$ cat src/rtl/slave_port_ctrl.sv
// Bus-side front end for the slave memory: serial (mode, address, data) in, single-cycle wen/ren out, serial read data back.
// Optional build macro SLAVE_TIMEOUT_EN adds a stall counter that aborts stuck transactions.
module slave_port_ctrl #(
    parameter int ADDR_WIDTH     = 12,
    parameter int DATA_WIDTH     = 8,
    parameter int TIMEOUT_CYCLES = 16
) (
    input  logic                  clk,
    input  logic                  rstn,
    input  logic                  mvalid,
    input  logic                  mode,
    input  logic                  mwdata,
    output logic                  sready,
    output logic                  svalid,
    output logic                  srdata,
    output logic                  timeout,
    output logic [ADDR_WIDTH-1:0] mem_addr,
    output logic [DATA_WIDTH-1:0] mem_wdata,
    output logic                  mem_wen,
    output logic                  mem_ren,
    input  logic [DATA_WIDTH-1:0] mem_rdata
);

    localparam int MAX_WIDTH = (ADDR_WIDTH > DATA_WIDTH) ? ADDR_WIDTH : DATA_WIDTH;
    localparam int CW        = (MAX_WIDTH > 1) ? $clog2(MAX_WIDTH) : 1;

    typedef enum logic [2:0] {
        IDLE  = 3'd0,
        ADDR  = 3'd1,
        WDATA = 3'd2,
        WRITE = 3'd3,
        READ  = 3'd4,
        RDATA = 3'd5
    } state_t;

    state_t                state;
    state_t                state_nx;
    logic                  is_write;
    logic [CW-1:0]         bit_cnt;
    logic [DATA_WIDTH-1:0] rd_shift;
    logic                  addr_done;
    logic                  data_done;
    logic                  in_phase;
    logic                  stall_hit;

    assign addr_done = (bit_cnt == CW'(ADDR_WIDTH - 1));
    assign data_done = (bit_cnt == CW'(DATA_WIDTH - 1));
    assign in_phase  = (state == ADDR) || (state == WDATA);

`ifdef SLAVE_TIMEOUT_EN
    localparam int SW = (TIMEOUT_CYCLES > 1) ? $clog2(TIMEOUT_CYCLES) : 1;

    logic [SW-1:0] stall_cnt;

    // Fires on the stall cycle that would make the consecutive-stall count reach the limit.
    assign stall_hit = in_phase && !mvalid && (stall_cnt == SW'(TIMEOUT_CYCLES - 1));

    always_ff @(posedge clk or negedge rstn) begin
        if (!rstn) begin
            stall_cnt <= '0;
            timeout   <= 1'b0;
        end else begin
            timeout <= stall_hit;
            if (in_phase && !mvalid && !stall_hit) begin
                stall_cnt <= stall_cnt + 1'b1;
            end else begin
                stall_cnt <= '0;
            end
        end
    end
`else
    assign stall_hit = 1'b0;
    // Stall limit has no effect in this build; timeout never fires.
    assign timeout   = 1'b0 & (TIMEOUT_CYCLES > 0);
`endif

    // Handshake: a transaction starts on a cycle with mvalid=1 and sready=1; afterwards
    // mvalid=1 qualifies each serial bit and mvalid=0 stalls. There is no read backpressure.
    always_comb begin
        state_nx = state;
        case (state)
            IDLE: begin
                if (mvalid && sready) begin
                    state_nx = ADDR;
                end
            end
            ADDR: begin
                if (stall_hit) begin
                    state_nx = IDLE;
                end else if (mvalid && addr_done) begin
                    state_nx = is_write ? WDATA : READ;
                end
            end
            WDATA: begin
                if (stall_hit) begin
                    state_nx = IDLE;
                end else if (mvalid && data_done) begin
                    state_nx = WRITE;
                end
            end
            WRITE:   state_nx = IDLE;
            READ:    state_nx = RDATA;
            RDATA: begin
                if (data_done) begin
                    state_nx = IDLE;
                end
            end
            default: state_nx = IDLE;
        endcase
    end

    always_ff @(posedge clk or negedge rstn) begin
        if (!rstn) begin
            state     <= IDLE;
            is_write  <= 1'b0;
            bit_cnt   <= '0;
            rd_shift  <= '0;
            sready    <= 1'b0;
            svalid    <= 1'b0;
            srdata    <= 1'b0;
            mem_addr  <= '0;
            mem_wdata <= '0;
            mem_wen   <= 1'b0;
            mem_ren   <= 1'b0;
        end else begin
            state   <= state_nx;
            sready  <= (state_nx == IDLE);
            mem_wen <= (state_nx == WRITE);
            mem_ren <= (state_nx == READ);
            case (state)
                IDLE: begin
                    if (state_nx == ADDR) begin
                        is_write <= mode;
                        bit_cnt  <= '0;
                    end
                end
                ADDR: begin
                    if (mvalid) begin
                        mem_addr <= {mwdata, mem_addr[ADDR_WIDTH-1:1]};
                        bit_cnt  <= addr_done ? '0 : bit_cnt + 1'b1;
                    end
                end
                WDATA: begin
                    if (mvalid) begin
                        mem_wdata <= {mwdata, mem_wdata[DATA_WIDTH-1:1]};
                        bit_cnt   <= data_done ? '0 : bit_cnt + 1'b1;
                    end
                end
                READ: begin
                    // Read data is only valid during mem_ren, so take it all now.
                    rd_shift <= mem_rdata >> 1;
                    srdata   <= mem_rdata[0];
                    svalid   <= 1'b1;
                    bit_cnt  <= '0;
                end
                RDATA: begin
                    if (data_done) begin
                        svalid  <= 1'b0;
                        srdata  <= 1'b0;
                        bit_cnt <= '0;
                    end else begin
                        srdata   <= rd_shift[0];
                        rd_shift <= rd_shift >> 1;
                        bit_cnt  <= bit_cnt + 1'b1;
                    end
                end
                default: ;
            endcase
        end
    end

endmodule

$ cat config.mk
export PLATFORM = ihp-sg13g2
export DESIGN_NAME = slave_port_ctrl
export DESIGN_NICKNAME = d
export VERILOG_FILES = /design/src/rtl/slave_port_ctrl.sv
export SDC_FILE = /design/constraint.sdc
export NUM_CORES = 1
export LEC_CHECK = 0
export BUFFER_PORTS_ARGS = -buffer_cell sg13g2_buf_2
export CAP_MARGIN = 20
export CORE_UTILIZATION = 56
export CTS_BUF_LIST = sg13g2_buf_4
export CTS_CLUSTER_DIAMETER = 100
export DETAILED_ROUTE_END_ITERATION = 8
export PLACE_DENSITY = 0.83
export SETUP_SLACK_MARGIN = 0.05
export SLEW_MARGIN = 20
export SYNTH_ARGS = -nofsm -noshare
export SYNTH_HDL_FRONTEND = slang
export SYNTH_SLANG_ARGS = --single-unit
$ cat constraint.sdc
create_clock -name clk -period 1.05 [get_ports clk]
set_input_delay 0.0525 -clock clk [delete_from_list [all_inputs] [get_ports clk]]
set_output_delay 0.0525 -clock clk [all_outputs]
set_load 0.02 [all_outputs]
[Yosys cells after proc, flatten, opt, wreduce, memory -nomap -nowiden]
Index checks and enable logic that the tools add are counted.
Cells by class
  $add $sub $neg: 1
  eq/ne operators: 14
  mux-type cells: 18
  reduce and logical (&&, ||, !) cells: 13
Operator list (number)
  two-way mux 4 bit: 5
  one-hot mux 4 bit (5 select lines): 1
  one-hot mux 8 bit (2 select lines): 1
  two-way mux 3 bit: 5
  one-hot mux 3 bit (5 select lines): 1
  != test 2 bit, second input constant: 5
  AND reduction 2 bit: 5
  equality test 3 bit, second input constant: 3
  two-way mux 8 bit: 1
  equality test 3 x 1 -> 1 bit, second input constant: 2
  equality test 3 x 2 -> 1 bit, second input constant: 2
  zero test 3 bit: 2
  nonzero test 5 bit: 1
  adder 4 x 1 -> 4 bit, second input constant: 1
  equality test 4 x 3 -> 1 bit, second input constant: 1
  equality test 4 bit, second input constant: 1
  one-hot mux 1 bit (2 select lines): 2
  AND reduction 4 bit: 1
  logical AND 1 bit: 3
  two-way mux 1 bit: 2
  nonzero test 2 bit: 1
Storage, ports and cells
  flip-flop bits (word level): 41
  input port bits: 13
  output and inout bits: 26
  logic and storage cells: 57

[Longest topological paths before layout]
Gate-level depths: netlist (run 1).
  word-level depth: 7
  mapped depth: 7

[Worst setup path before layout (run 1)]
OpenSTA, ideal clock, no wires.
  path type: flip-flop to flip-flop
  start point: register bit_cnt[0]
  end point: register rd_shift[0]
  setup time: 122 ps
  arrival: 837 ps
  required time: 928 ps
  setup slack: 91 ps
  stages on the path, launching flop included: 7
  path through: dfrbpq_1 -> and2_1 -> buf_4 -> nand4_1 -> nand2b_1 -> buf_8 -> mux2_1
Between the ends
  longest elaborated chain between the ends: 3
Ends and longest elaborated chain
  start, declared: line 39  | logic [CW-1:0] bit_cnt;
  start signal, assigned: line 140  | bit_cnt <= addr_done ? '0 : bit_cnt + 1'b1;
  start signal, assigned: line 146  | bit_cnt <= data_done ? '0 : bit_cnt + 1'b1;
  start signal, assigned: line 164  | bit_cnt <= bit_cnt + 1'b1;
  equality test 4 x 3 -> 1 bit: line 47  | assign data_done = (bit_cnt == CW'(DATA_WIDTH - 1));
  != test 2 bit (no source line)
  AND reduction 2 bit (no source line)
  end signal, assigned: line 151  | rd_shift <= mem_rdata >> 1;
  end signal, assigned: line 163  | rd_shift <= rd_shift >> 1;
  end, declared: line 40  | logic [DATA_WIDTH-1:0] rd_shift;
No other way between the ends.
A chain may end at the register's enable or synchronous reset.

[Worst setup path in the final report (run 1)]
  start point: register bit_cnt[0]
  end point: register state[1]
Between the ends
  longest elaborated chain between the ends: 4
  elaborated cells between the ends (all ways): 8
  those cells by class: eq/ne: 2; mux: 4; reduce/logical: 2
Ends and longest elaborated chain
  equality test 4 x 3 -> 1 bit / equality test 4 bit (equally long branches): line 47, 46
  logical AND 1 bit (on tied branches): line 97, 90
  two-way mux 3 bit (on tied branches): line 97, 90
  one-hot mux 3 bit (5 select lines) *: line 81  | case (state)
  net state_nx[1]: line 37  | state_t state_nx;
  end signal, assigned: line 126  | state <= state_nx;
  end, declared: line 36  | state_t state;
The timed path passes the listed nets; every way through them passes the cells marked *.

==> out/results.txt, run 1 <==
The final critical-path required period is 1.011 ns, and the chip height is 111.5 um. At the pin with the least slew margin, the transition time is 0.2050 ns. The tools report the endpoint kind of the worst setup timing path as a flop. Global routing used 6.414% of the available tracks across all layers.

For the initial core utilization, the log shows 60.16%. For this block, the initial DRC count from the detailed router was 41. The most common library cell in the layout ignoring fill and taps was sg13g2_buf_2.

The post-route netlist has 32.70% of its cells at a drive strength greater than 1. The clock tree root buffer cell was sg13g2_buf_4. Summing the areas of all compound-gate instances in the mapped netlist gives 5.812% of the synthesized area. Setup repair after global routing could not meet its margin everywhere. The run gives 4 as the count of TritonRoute iterations in the first routing pass.

The worst hold slack across all endpoints came out at 0.01572 ns. Final RePlAce weighted congestion: 0.4757. The worst setup path is launched from a flop. The setup violation total in the final timing report was 0.

The die is 111.5 um wide. For the worst setup path, the data arrival time is 1.11 ns. The count of yosys warnings during synthesis was 1; the total congestion overflow after global routing was 0. The amount of wire on Metal4 after detailed routing was 149 um. The run gives 9 as the number of buffers created by CTS.

The run gives 1.15 ns as the required time at the worst-slack endpoint. The class of the tightest hold or removal check is input pin to flop. For the count of pins over their slew limit, the log shows 0. The aggregate routed wire length is 5665 um. The layout has 240 filler cells. TritonCTS built the clock tree. Share of cell area taken by muxes after synthesis: 18.27%. The number of instances in the synthesized netlist is 144. The mapped netlist covers 3277 um2.

The logs give 3106 um for the length of routed wiring on Metal2 and 0.03870 ns for the post-route worst setup slack. The number of global-route vias before repair is 1,333. The post-route clock period utilization is 96.31%. For the full die area, the log shows 12,430 um2. The first global-routing pass estimated 8697 um of wire.

Synthesis inferred 40 register bits. After routing, the total negative slack on setup checks comes to 0 ns. The final instance area was 3955 um2.

The count of different cell masters after synthesis came out at 28. For the number of sinks on the clock net, the log shows 40. In the synthesized netlist the dominant register cell turns out to be sg13g2_dfrbpq_1.

Along the worst path, the maximum fanout reaches 6. The max-fanout violation count is 0, and the area inside the core boundary is 5447 um2. Once placement finished, the instance area stood at 3652 um2.

Across the VDD grid, the largest voltage drop is 0.009357 V. The tools report the number of hold violations in the final report as 0. The initial antenna violation count is 0. For this design the ratio of total power to cell area is 1231 nW/um2.

The logs give 1,299 for the number of vias in the routed layout and 2409 um for the Metal3 routed wirelength. The run gives 0 as the number of max-capacitance violations reported. The logs give 157 for the net count after synthesis and 0.004911 ns for the worst setup skew after layout.

The detail route stage leaves a number of antenna-violating nets equal to 0. Register clock-pin slew on the reported worst setup and hold paths: 0.04 ns. Using the TritonRoute via totals, the vias-per-cell ratio works out to 6.156. In this run the deepest clock path goes through 2 buffers. The flow ran to the end, and the final reports show no timing, DRC or antenna violations. The xor and xnor fraction of the mapped netlist area was 0%; the clock insertion delay at the later pin of the skew report was 0.22 ns. Timing would allow up to 988.8 MHz.

During tapcell insertion the tool placed 0 well taps. After synthesis, the largest family of logic cells by area is multiplexers. Entering global routing, the biggest net connects 9 pins. In the routed design, unresolved DRC markers number 0. The area added between synthesis and finish was 20.71%; the number of buffer cells added on primary ports was 37. After Yosys synthesis, and, or, nand and nor cells account for 11.68% of the synthesized area. The path type of the worst setup path was flop to flop. After detailed routing, the average wire length per cell comes to 26.85 um.

In this run the tightest slew margin relative to its limit is 91.82%. For this design the top-level I/O count stands at 39. The floorplan has 19 rows. Summing the sequential cell areas from Yosys gives 59.80% of the chip area. The run gives 0 as the cts-stage hold buffer count. The library cells used most frequently in the layout, excluding fill and tap cells, are 39 x sg13g2_buf_2, 36 x sg13g2_dfrbpq_1, 33 x sg13g2_mux2_1.

The standby leakage power came out at 121.5 nW. The run gives 4142 um as the half-perimeter wire length after placement. The post-place setup slack was -0.004889 ns; the number of diodes added for antenna fixing was 0.

The mean cell area of the mapped netlist was 22.76 um2; the final layout net count was 226. The H-tree was split into 3 levels.
[path summary, 6_finish.rpt]
check / startpoint / to / slack [ns] / depth (start not counted)
max: bit_cnt[0] / state[1] / 0.04 / 6
min: mem_rdata[7] / rd_shift[6] / 0.02 / 3
max reg2reg: bit_cnt[0] / state[1] / 0.04 / 6
min reg2reg: is_write / mem_ren / 0.30 / 1
max in group asynchronous: rstn / rd_shift[2] / 0.69 / 3
min in group asynchronous: rstn / bit_cnt[1] / 0.08 / 1
[synth_stat cells, drive strengths merged, types with 2 or more instances]
cell | number | area share [%]
o21ai | 9 | 2.5
nand4 | 3 | 1.0
and2 | 2 | 0.55
nor2b | 2 | 0.66
inv | 3 | 0.50
nor3 | 3 | 1.1
buf | 8 | 3.7
a22oi | 2 | 0.66
mux2 | 33 | 18
nand2b | 10 | 2.8
nand2 | 5 | 1.2
a21o | 4 | 1.6
a21oi | 4 | 1.1
or2 | 2 | 0.55
nand3 | 6 | 1.7
nor2 | 4 | 1.0
dfrbpq | 40 | 60
[metrics by stage]
stage               util (%)  total power, W  std cells
finish                 72.62        0.004869        211
global route           72.62        0.005109        211
CTS                    70.05        0.004786        200
detailed placement     67.06        0.004139        189
global placement       67.06        0.004079        189
floorplan                  -        0.003739        144
[layout make-up]
cell class / instances / area (um2) / area share, %
Timing Repair Buffer: 66 / 644.1 / 16.28
Multi-Input combinational cell: 92 / 1190 / 30.09
Clock buffer: 9 / 130.6 / 3.303
Sequential cell: 40 / 1967 / 49.72
Inverter: 3 / 16.33 / 0.4128
Tie cell: 1 / 7.258 / 0.1835
[worst max-delay path, stage by stage (launching register included)]
cell and delay (ns):
sg13g2_dfrbpq_1 0.18, sg13g2_and2_2 0.14, sg13g2_buf_1 0.09, sg13g2_nand3_1 0.15, sg13g2_buf_1 0.14, sg13g2_nor2_2 0.08, sg13g2_a21o_1 0.11
[cells by family after synthesis]
kind of cell | count (synthesis)
compound gates | 19
buf+inv | 11
flops | 40
mux | 33
other cells | 1
simple gates | 40
[power breakdown]
group	total (W)	internal, W	switching (W)
Sequential	0.00294	0.00273	0.000219
Combinational	0.00130	0.000688	0.000616
Clock	0.000621	0.000314	0.000307
Total	0.00487	0.00373	0.00114
[routing by layer]
| layer | vias to the layer above | global-route usage, % | part of all wire (%) |
|---|---|---|---|
| Metal1 | 676 | - | - |
| Metal2 | 595 | 16.60 | 55 |
| Metal3 | 28 | 9.895 | 43 |
| Metal4 | 0 | 0 | 2.6 |
| Metal5 | - | 0 | 0 |
[flip-flops by register name, indices dropped and copies added (netlist names)]
| name | flops |
|---|---|
| mem_addr | 12 |
| mem_wdata | 8 |
| rd_shift | 7 |
| bit_cnt | 4 |
| state | 3 |
| is_write | 1 |
| mem_ren | 1 |
| mem_wen | 1 |
| srdata | 1 |
| sready | 1 |
| svalid | 1 |
[repair_timing]
item,4_1_cts,5_1_grt
gates cloned,0,0
endpoints found under the setup margin,16,31
setup buffers,2,11
resized for setup,1,13
pin swaps,2,9
endpoints found under the hold margin,0,0
Power figures use the tool's default switching activity.
==> run 2: changes to the inputs <==
--- a/config.mk
+++ b/config.mk
@@ -7,11 +7,10 @@
 export LEC_CHECK = 0
 export BUFFER_PORTS_ARGS = -buffer_cell sg13g2_buf_2
 export CAP_MARGIN = 20
-export CORE_UTILIZATION = 56
-export CTS_BUF_LIST = sg13g2_buf_4
+export CORE_UTILIZATION = 54
 export CTS_CLUSTER_DIAMETER = 100
 export DETAILED_ROUTE_END_ITERATION = 8
-export PLACE_DENSITY = 0.83
+export PLACE_DENSITY = 0.8
 export SETUP_SLACK_MARGIN = 0.05
 export SLEW_MARGIN = 20
 export SYNTH_ARGS = -nofsm -noshare
==> out/results.txt, run 2 (synthesized netlist as in run 1, its figures left out) <==
The run finished with clean final reports. The tools report the total of fill cells in the finished design as 270 (was 240). The maximum fanout along the worst path was 8 (was 6). The launch point of the critical path was state[0] (was bit_cnt[0]). The tools report the critical path endpoint as bit_cnt[2] (was state[1]). The full die area is 12,750 um2 (was 12,430 um2), and the register clock-pin slew on the reported worst setup and hold paths is 0.04 ns (about the same). The maximum clock path buffer count was 2 (unchanged); the global-route usage over all layers was 6.481% (was 6.414%).

Iteration-0 DRC count of the detailed router: 127 (was 41). Depth of the worst register-to-register path: 6 (unchanged). For the fmax, the log shows 986.9 MHz (was 988.8 MHz). The actual slew at the worst max-slew pin is 0.2300 ns (was 0.2050 ns). The number of sinks on the clock net is 40 (unchanged). Cells along the critical path: buf_4 -> o21ai_1 -> and3_2 -> nand3_1 -> a21oi_2 -> a21o_1 (was and2_2 -> buf_1 -> nand3_1 -> buf_1 -> nor2_2 -> a21o_1).

The post-route worst setup slack came out at 0.03668 ns (was 0.03870 ns). The element type at the critical path start is a flop (unchanged). The logs give 0 (unchanged) for the total congestion overflow after global routing and 9 (unchanged) for the number of buffers created by CTS.

The final critical-path required period was 1.013 ns (was 1.011 ns). Final RePlAce weighted congestion: 0.4700 (was 0.4757). Most common library cell in the layout ignoring fill and taps: sg13g2_buf_2 (unchanged). The tools report the tap cell instance count as 0 (unchanged). The run gives 1.16 ns (was 1.15 ns) as the required time at the worst-slack endpoint. The aggregate routed wire length was 5665 um (unchanged). Cell at the slowest stage of the critical path: sg13g2_and3_2 (was sg13g2_dfrbpq_1). The number of diodes added for antenna fixing came out at 0 (unchanged).

The number of buffer cells added on primary ports works out to 37 (unchanged). The combined buffer and inverter count along the critical path was 1 (was 2). TritonCTS built the clock tree. The clock insertion delay at the later pin of the skew report is 0.23 ns (was 0.22 ns). The class of the tightest hold or removal check was input pin to flop (unchanged). The tools report the number of top-level pins as 39 (unchanged). The overall power came out at 0.004841 W (was 0.004869 W).

The run gives 8805 um (was 8697 um) as the global-route wire length before repair. Commonest non-fill, non-tap cells in the layout: 39 x sg13g2_buf_2, 37 x sg13g2_dfrbpq_1, 33 x sg13g2_mux2_1 (was 39 x sg13g2_buf_2, 36 x sg13g2_dfrbpq_1, 33 x sg13g2_mux2_1). The number of global-route vias before repair was 1,342 (was 1,333); the per-cell routed wire length was 26.98 um (was 26.85 um). Depth of the worst hold-timing path: 2 (was 3).

For the setup violation total in the final timing report, the log shows 0 (unchanged). Path type of the worst setup path: flop to flop (unchanged). Worst hold slack across all endpoints: 0.03246 ns (was 0.01572 ns). For the area inside the core boundary, the log shows 5842 um2 (was 5447 um2). The initial antenna violation count is 0 (unchanged). Largest registers: mem_addr x12, mem_wdata x8, rd_shift x7 (unchanged). The share of the core filled with cells in the final layout is 67.30% (was 72.62%).

The number of vias in the routed layout is 1,303 (was 1,299). The power density of the placed cells was 1231 nW/um2 (about the same). The tools report the endpoint kind of the worst setup timing path as a flop (unchanged).

The post-place setup slack is -0.02935 ns (was -0.004889 ns). For the worst setup skew after layout, the log shows 0.005051 ns (was 0.004911 ns). The number of max-capacitance violations reported is 0 (unchanged). The tools report the clock tree root buffer cell as sg13g2_buf_4 (unchanged). Capturing point of the worst reg2reg path: bit_cnt[2] (was state[1]). Area added between synthesis and finish: 19.99% (was 20.71%). The maximum number of pins on one net before global-route repair was 9 (unchanged); the count of TritonRoute iterations in the first routing pass was 4 (unchanged). The remaining number of nets flagged by the antenna check after routing came out at 0 (unchanged). The detailed-route vias per instance is 6.205 (was 6.156). The startpoint of the worst register-to-register path was state[0] (was bit_cnt[0]). The max-fanout violation count came out at 0 (unchanged).

The register with the most flip-flops was mem_addr (unchanged). Die extent in x: 112.9 um (was 111.5 um). The initial core utilization is 56.09% (was 60.16%), and the number of hold violations in the final report is 0 (unchanged). The final layout net count is 225 (was 226), and the instance count on the critical path is 6 (unchanged). The cell class contributing the biggest share of worst-path delay is simple AND/OR/NAND/NOR gates (unchanged). Setup repair after global routing could not meet its margin everywhere.

For the setup slack on the worst flop-to-flop path, the log shows 0.04 ns (about the same). Remaining routing DRC violations: 0 (unchanged). The H-tree level count was 3 (unchanged); the flip-flop count of the largest register, all copies and words added was 12 (unchanged). The fraction of layout cells with a size suffix above 1 is 31.43% (was 32.70%), and the critical path data arrival time is 1.13 ns (was 1.11 ns). The post-route clock period utilization works out to 96.51% (was 96.31%). Total number of placement rows: 20 (was 19).

The standby leakage power is 148.1 nW (was 121.5 nW), and the count of pins over their slew limit is 0 (unchanged). The highest ir drop seen on vdd was 0.005075 V (was 0.009357 V); the delay of the slowest cell on the worst path was 0.21 ns (was 0.18 ns). The run gives 4195 um (was 4142 um) as the half-perimeter wire length after placement. The chip height is 112.9 um (was 111.5 um), and the remaining max-slew budget at the tightest pin is 90.83% (was 91.82%).
==> run 2: how the worst min path moves through the flow <==
| stage | start | to | slack (ns) |
|---|---|---|---|
| 3_5_place_dp | mem_rdata[7] | rd_shift[6] | 0.24 |
| 2_1_floorplan | rstn | bit_cnt[0] | 0.15 |
| 6_report | mwdata | mem_addr[11] | 0.03 |
| 5_1_grt | mwdata | mem_addr[11] | 0.01 |
| 3_3_place_gp | mem_rdata[7] | rd_shift[6] | 0.24 |
| 4_1_cts | mode | is_write | 0.01 |
==> run 2: final cells by class <==
type	instances	area (um2)	share of cell area, %
flip-flops and latches	40	1965	49.98
multi-input cells	92	1190	30.27
repair buffers	65	622.3	15.83
clock buffers	9	130.6	3.323
inverters	3	16.33	0.4153
tie cells	1	7.258	0.1846
==> run 2: metal layers <==
| metal | vias up | wire length, um | GRT usage, % |
|---|---|---|---|
| Metal1 | 673 | - | - |
| Metal2 | 588 | 3064 | 17.36 |
| Metal3 | 42 | 2430 | 9.525 |
| Metal4 | 0 | 170 | 0 |
| Metal5 | - | 0 | 0 |
==> run 2: through the flow <==
stage	setup TNS [ns]	instances	area, um2
detailed placement	-0.02935	192	3640
floorplan	0	144	3277
finish	0	210	3932
global placement	0	192	3640
global route	-0.07420	210	3932
CTS	0	205	3821
==> run 2: where the power goes <==
| part | switching, W | internal, W | total (W) |
|---|---|---|---|
| clock network | 0.000323 | 0.000314 | 0.000637 |
| logic | 0.000613 | 0.000664 | 0.00128 |
| registers | 0.000205 | 0.00272 | 0.00293 |
==> run 2: timing repair <==
item / CTS / global route
gates resized for setup: 6 / 10
pin swaps: 4 / 8
endpoints found under the hold margin: 1 / 1
setup buffers: 3 / 4
setup endpoints to repair: 15 / 32
hold buffers: 1 / 1
==> run 3: changes to the inputs <==
--- a/config.mk
+++ b/config.mk
@@ -5,14 +5,14 @@
 export SDC_FILE = /design/constraint.sdc
 export NUM_CORES = 1
 export LEC_CHECK = 0
-export BUFFER_PORTS_ARGS = -buffer_cell sg13g2_buf_2
+export BUFFER_PORTS_ARGS = -buffer_cell sg13g2_buf_4
 export CAP_MARGIN = 20
 export CORE_UTILIZATION = 54
 export CTS_CLUSTER_DIAMETER = 100
 export DETAILED_ROUTE_END_ITERATION = 8
 export PLACE_DENSITY = 0.8
 export SETUP_SLACK_MARGIN = 0.05
-export SLEW_MARGIN = 20
+export SLEW_MARGIN = 25
 export SYNTH_ARGS = -nofsm -noshare
 export SYNTH_HDL_FRONTEND = slang
 export SYNTH_SLANG_ARGS = --single-unit
==> out/results.txt, run 3 (synthesized netlist as in run 1, its figures left out) <==
The flow ran to the end, and the final reports show no timing, DRC or antenna violations. The number of sinks on the clock net is 40 (unchanged), and the remaining max-slew budget at the tightest pin is 91.42% (was 90.83%). The die extent in x came out at 112.9 um (unchanged).

TritonCTS built the clock tree. The cell area reported after detailed placement is 3879 um2 (was 3640 um2). The logs give 0.008728 V (was 0.005075 V) for the highest ir drop seen on vdd and 1,323 (was 1,342) for the number of global-route vias before repair. The number of vias in the routed layout came out at 1,291 (was 1,303). The element type at the critical path start is a flop (unchanged). Setup violation total in the final timing report: 0 (unchanged). Clock tree root buffer cell: sg13g2_buf_4 (unchanged). For the count of pins over their slew limit, the log shows 0 (unchanged). The most common library cell in the layout ignoring fill and taps is sg13g2_buf_4 (was sg13g2_buf_2).

The number of buffer cells added on primary ports was 37 (unchanged). The logs give 1.15 ns (was 1.16 ns) for the required time at the worst-slack endpoint and 39 (unchanged) for the number of top-level pins. Power density of the placed cells: 1199 nW/um2 (was 1231 nW/um2).

The post-place setup slack was 0.02283 ns (was -0.02935 ns); the total number of placement rows was 20 (unchanged). The maximum number of pins on one net before global-route repair is 9 (unchanged), and the max-fanout violation count is 0 (unchanged). Maximum clock path buffer count: 2 (unchanged). The final critical-path required period was 0.9792 ns (was 1.013 ns); the total congestion overflow after global routing was 0 (unchanged).

The final instance area is 4191 um2 (was 3932 um2), and the setup TNS is 0 ns (unchanged). The final RePlAce weighted congestion is 0.4696 (was 0.4700). The endpoint kind of the worst setup timing path is a flop (unchanged). The amount of wire on Metal4 after detailed routing is 244 um (was 170 um). The chip height works out to 112.9 um (unchanged).

Commonest non-fill, non-tap cells in the layout: 49 x sg13g2_buf_4, 39 x sg13g2_dfrbpq_1, 33 x sg13g2_mux2_1 (was 39 x sg13g2_buf_2, 37 x sg13g2_dfrbpq_1, 33 x sg13g2_mux2_1). The maximum fanout along the worst path was 8 (unchanged); the aggregate routed wire length was 5667 um (was 5665 um). The tools report the number of hold violations in the final report as 0 (unchanged). The detailed-route vias per instance is 5.977 (was 6.205), and the global-route wire length before repair is 8827 um (was 8805 um). The global-route usage over all layers came out at 6.506% (was 6.481%). Setup repair after global routing could not meet its margin everywhere. The startpoint of the most critical hold path is mem_rdata[7] (was mwdata). The remaining routing DRC violations is 0 (unchanged), and the area added between synthesis and finish is 27.91% (was 19.99%). The multi-input logic area was 1187 um2 (was 1190 um2).

The area inside the core boundary came out at 5842 um2 (unchanged). The per-cell routed wire length came out at 26.24 um (was 26.98 um). Largest registers: mem_addr x12, mem_wdata x8, rd_shift x7 (unchanged). The logs give 0 (unchanged) for the tap cell instance count and 136.5 nW (was 148.1 nW) for the standby leakage power.

The clock insertion delay at the later pin of the skew report is 0.22 ns (was 0.23 ns). The post-route clock period utilization is 93.26% (was 96.51%), and the total of fill cells in the finished design is 251 (was 270). The logs give 1.08 ns (was 1.13 ns) for the critical path data arrival time and 231 (was 225) for the final layout net count. For the Metal3 routed wirelength, the log shows 2340 um (was 2430 um). The tools report the H-tree level count as 3 (unchanged). Startpoint of the worst register-to-register path: state[1] (was state[0]).

The fmax came out at 1021 MHz (was 986.9 MHz). The number of diodes added for antenna fixing was 0 (unchanged). The overall power was 0.005025 W (was 0.004841 W); the number of max-capacitance violations reported was 0 (unchanged). The tools report the launch point of the critical path as state[1] (was state[0]). The number of buffers created by CTS was 9 (unchanged); the worst setup skew after layout was 0.003073 ns (was 0.005051 ns). Iteration-0 DRC count of the detailed router: 120 (was 127).

The count of TritonRoute iterations in the first routing pass came out at 4 (unchanged). The highest routed metal layer is Metal5 (was Metal4). The register clock-pin slew on the reported worst setup and hold paths was 0.04 ns (about the same). The run gives 12,750 um2 (unchanged) as the full die area. Path type of the worst setup path: flop to flop (unchanged). The post-route worst setup slack is 0.07076 ns (was 0.03668 ns), and the remaining number of nets flagged by the antenna check after routing is 0 (unchanged). Actual slew at the worst max-slew pin: 0.2152 ns (was 0.2300 ns). The length of routed wiring on Metal2 was 3056 um (was 3064 um); the fraction of layout cells with a size suffix above 1 was 31.02% (was 31.43%).

The initial core utilization is 56.09% (unchanged), and the flip-flop count of the largest register, all copies and words added is 12 (unchanged). The initial antenna violation count was 0 (unchanged). The register with the most flip-flops was mem_addr (unchanged). For the half-perimeter wire length after placement, the log shows 4311 um (was 4195 um). The class of the tightest hold or removal check is input pin to flop (unchanged). For the sequential cell area, the log shows 1961 um2 (was 1965 um2).
-- run 3: stage by stage --
stage               util [%]  std cells  hold WS (ns)
detailed placement     66.40        194        0.2390
finish                 71.74        216       0.01022
floorplan                  -        144        0.1495
global placement       66.40        194        0.2341
CTS                    68.82        204     0.0005265
global route           71.74        216      0.008229
-- run 3: layout make-up --
class,count,share of cell area [%]
Sequential cell,40,46.80
Multi-Input combinational cell,92,28.31
Timing Repair Buffer,71,21.17
Clock buffer,9,3.117
Inverter,3,0.4329
Tie cell,1,0.1732
-- run 3: what timing repair did --
item / 4_1_cts / 5_1_grt
resized for setup: 2 / 13
pin swaps: 3 / 7
endpoints found under the setup margin: 9 / 27
hold endpoints to repair: 0 / 1
hold buffers: 0 / 1
setup buffers: 1 / 11
gates cloned: 0 / 0
-- run 3: worst paths after layout --
check | to | slack, ns | cells past startpoint
max | bit_cnt[3] | 0.07 | 6
min | rd_shift[6] | 0.01 | 3
max reg2reg | bit_cnt[3] | 0.07 | 6
min reg2reg | bit_cnt[1] | 0.32 | 2
max in group asynchronous | rd_shift[1] | 0.74 | 2
min in group asynchronous | state[1] | 0.15 | 2
-- run 3: where the power goes --
group | internal (W) | switching [W]
logic | 0.000832 | 0.000620
registers | 0.00272 | 0.000232
clock network | 0.000313 | 0.000306
total | 0.00387 | 0.00116
-- run 3: layer usage --
metal | track usage (%) | vias to the layer above
Metal3 | 9.813 | 46
Metal2 | 17.10 | 559
Metal4 | 0 | 4
Metal1 | - | 682
Metal5 | 0 | -
-- run 3: worst max-delay path, cell delays in order (launching register included) --
cell	delay (ns)
sg13g2_dfrbpq_1	0.20
sg13g2_buf_4	0.12
sg13g2_or4_1	0.10
sg13g2_and3_2	0.17
sg13g2_o21ai_1	0.08
sg13g2_o21ai_1	0.11
sg13g2_nand2b_1	0.08
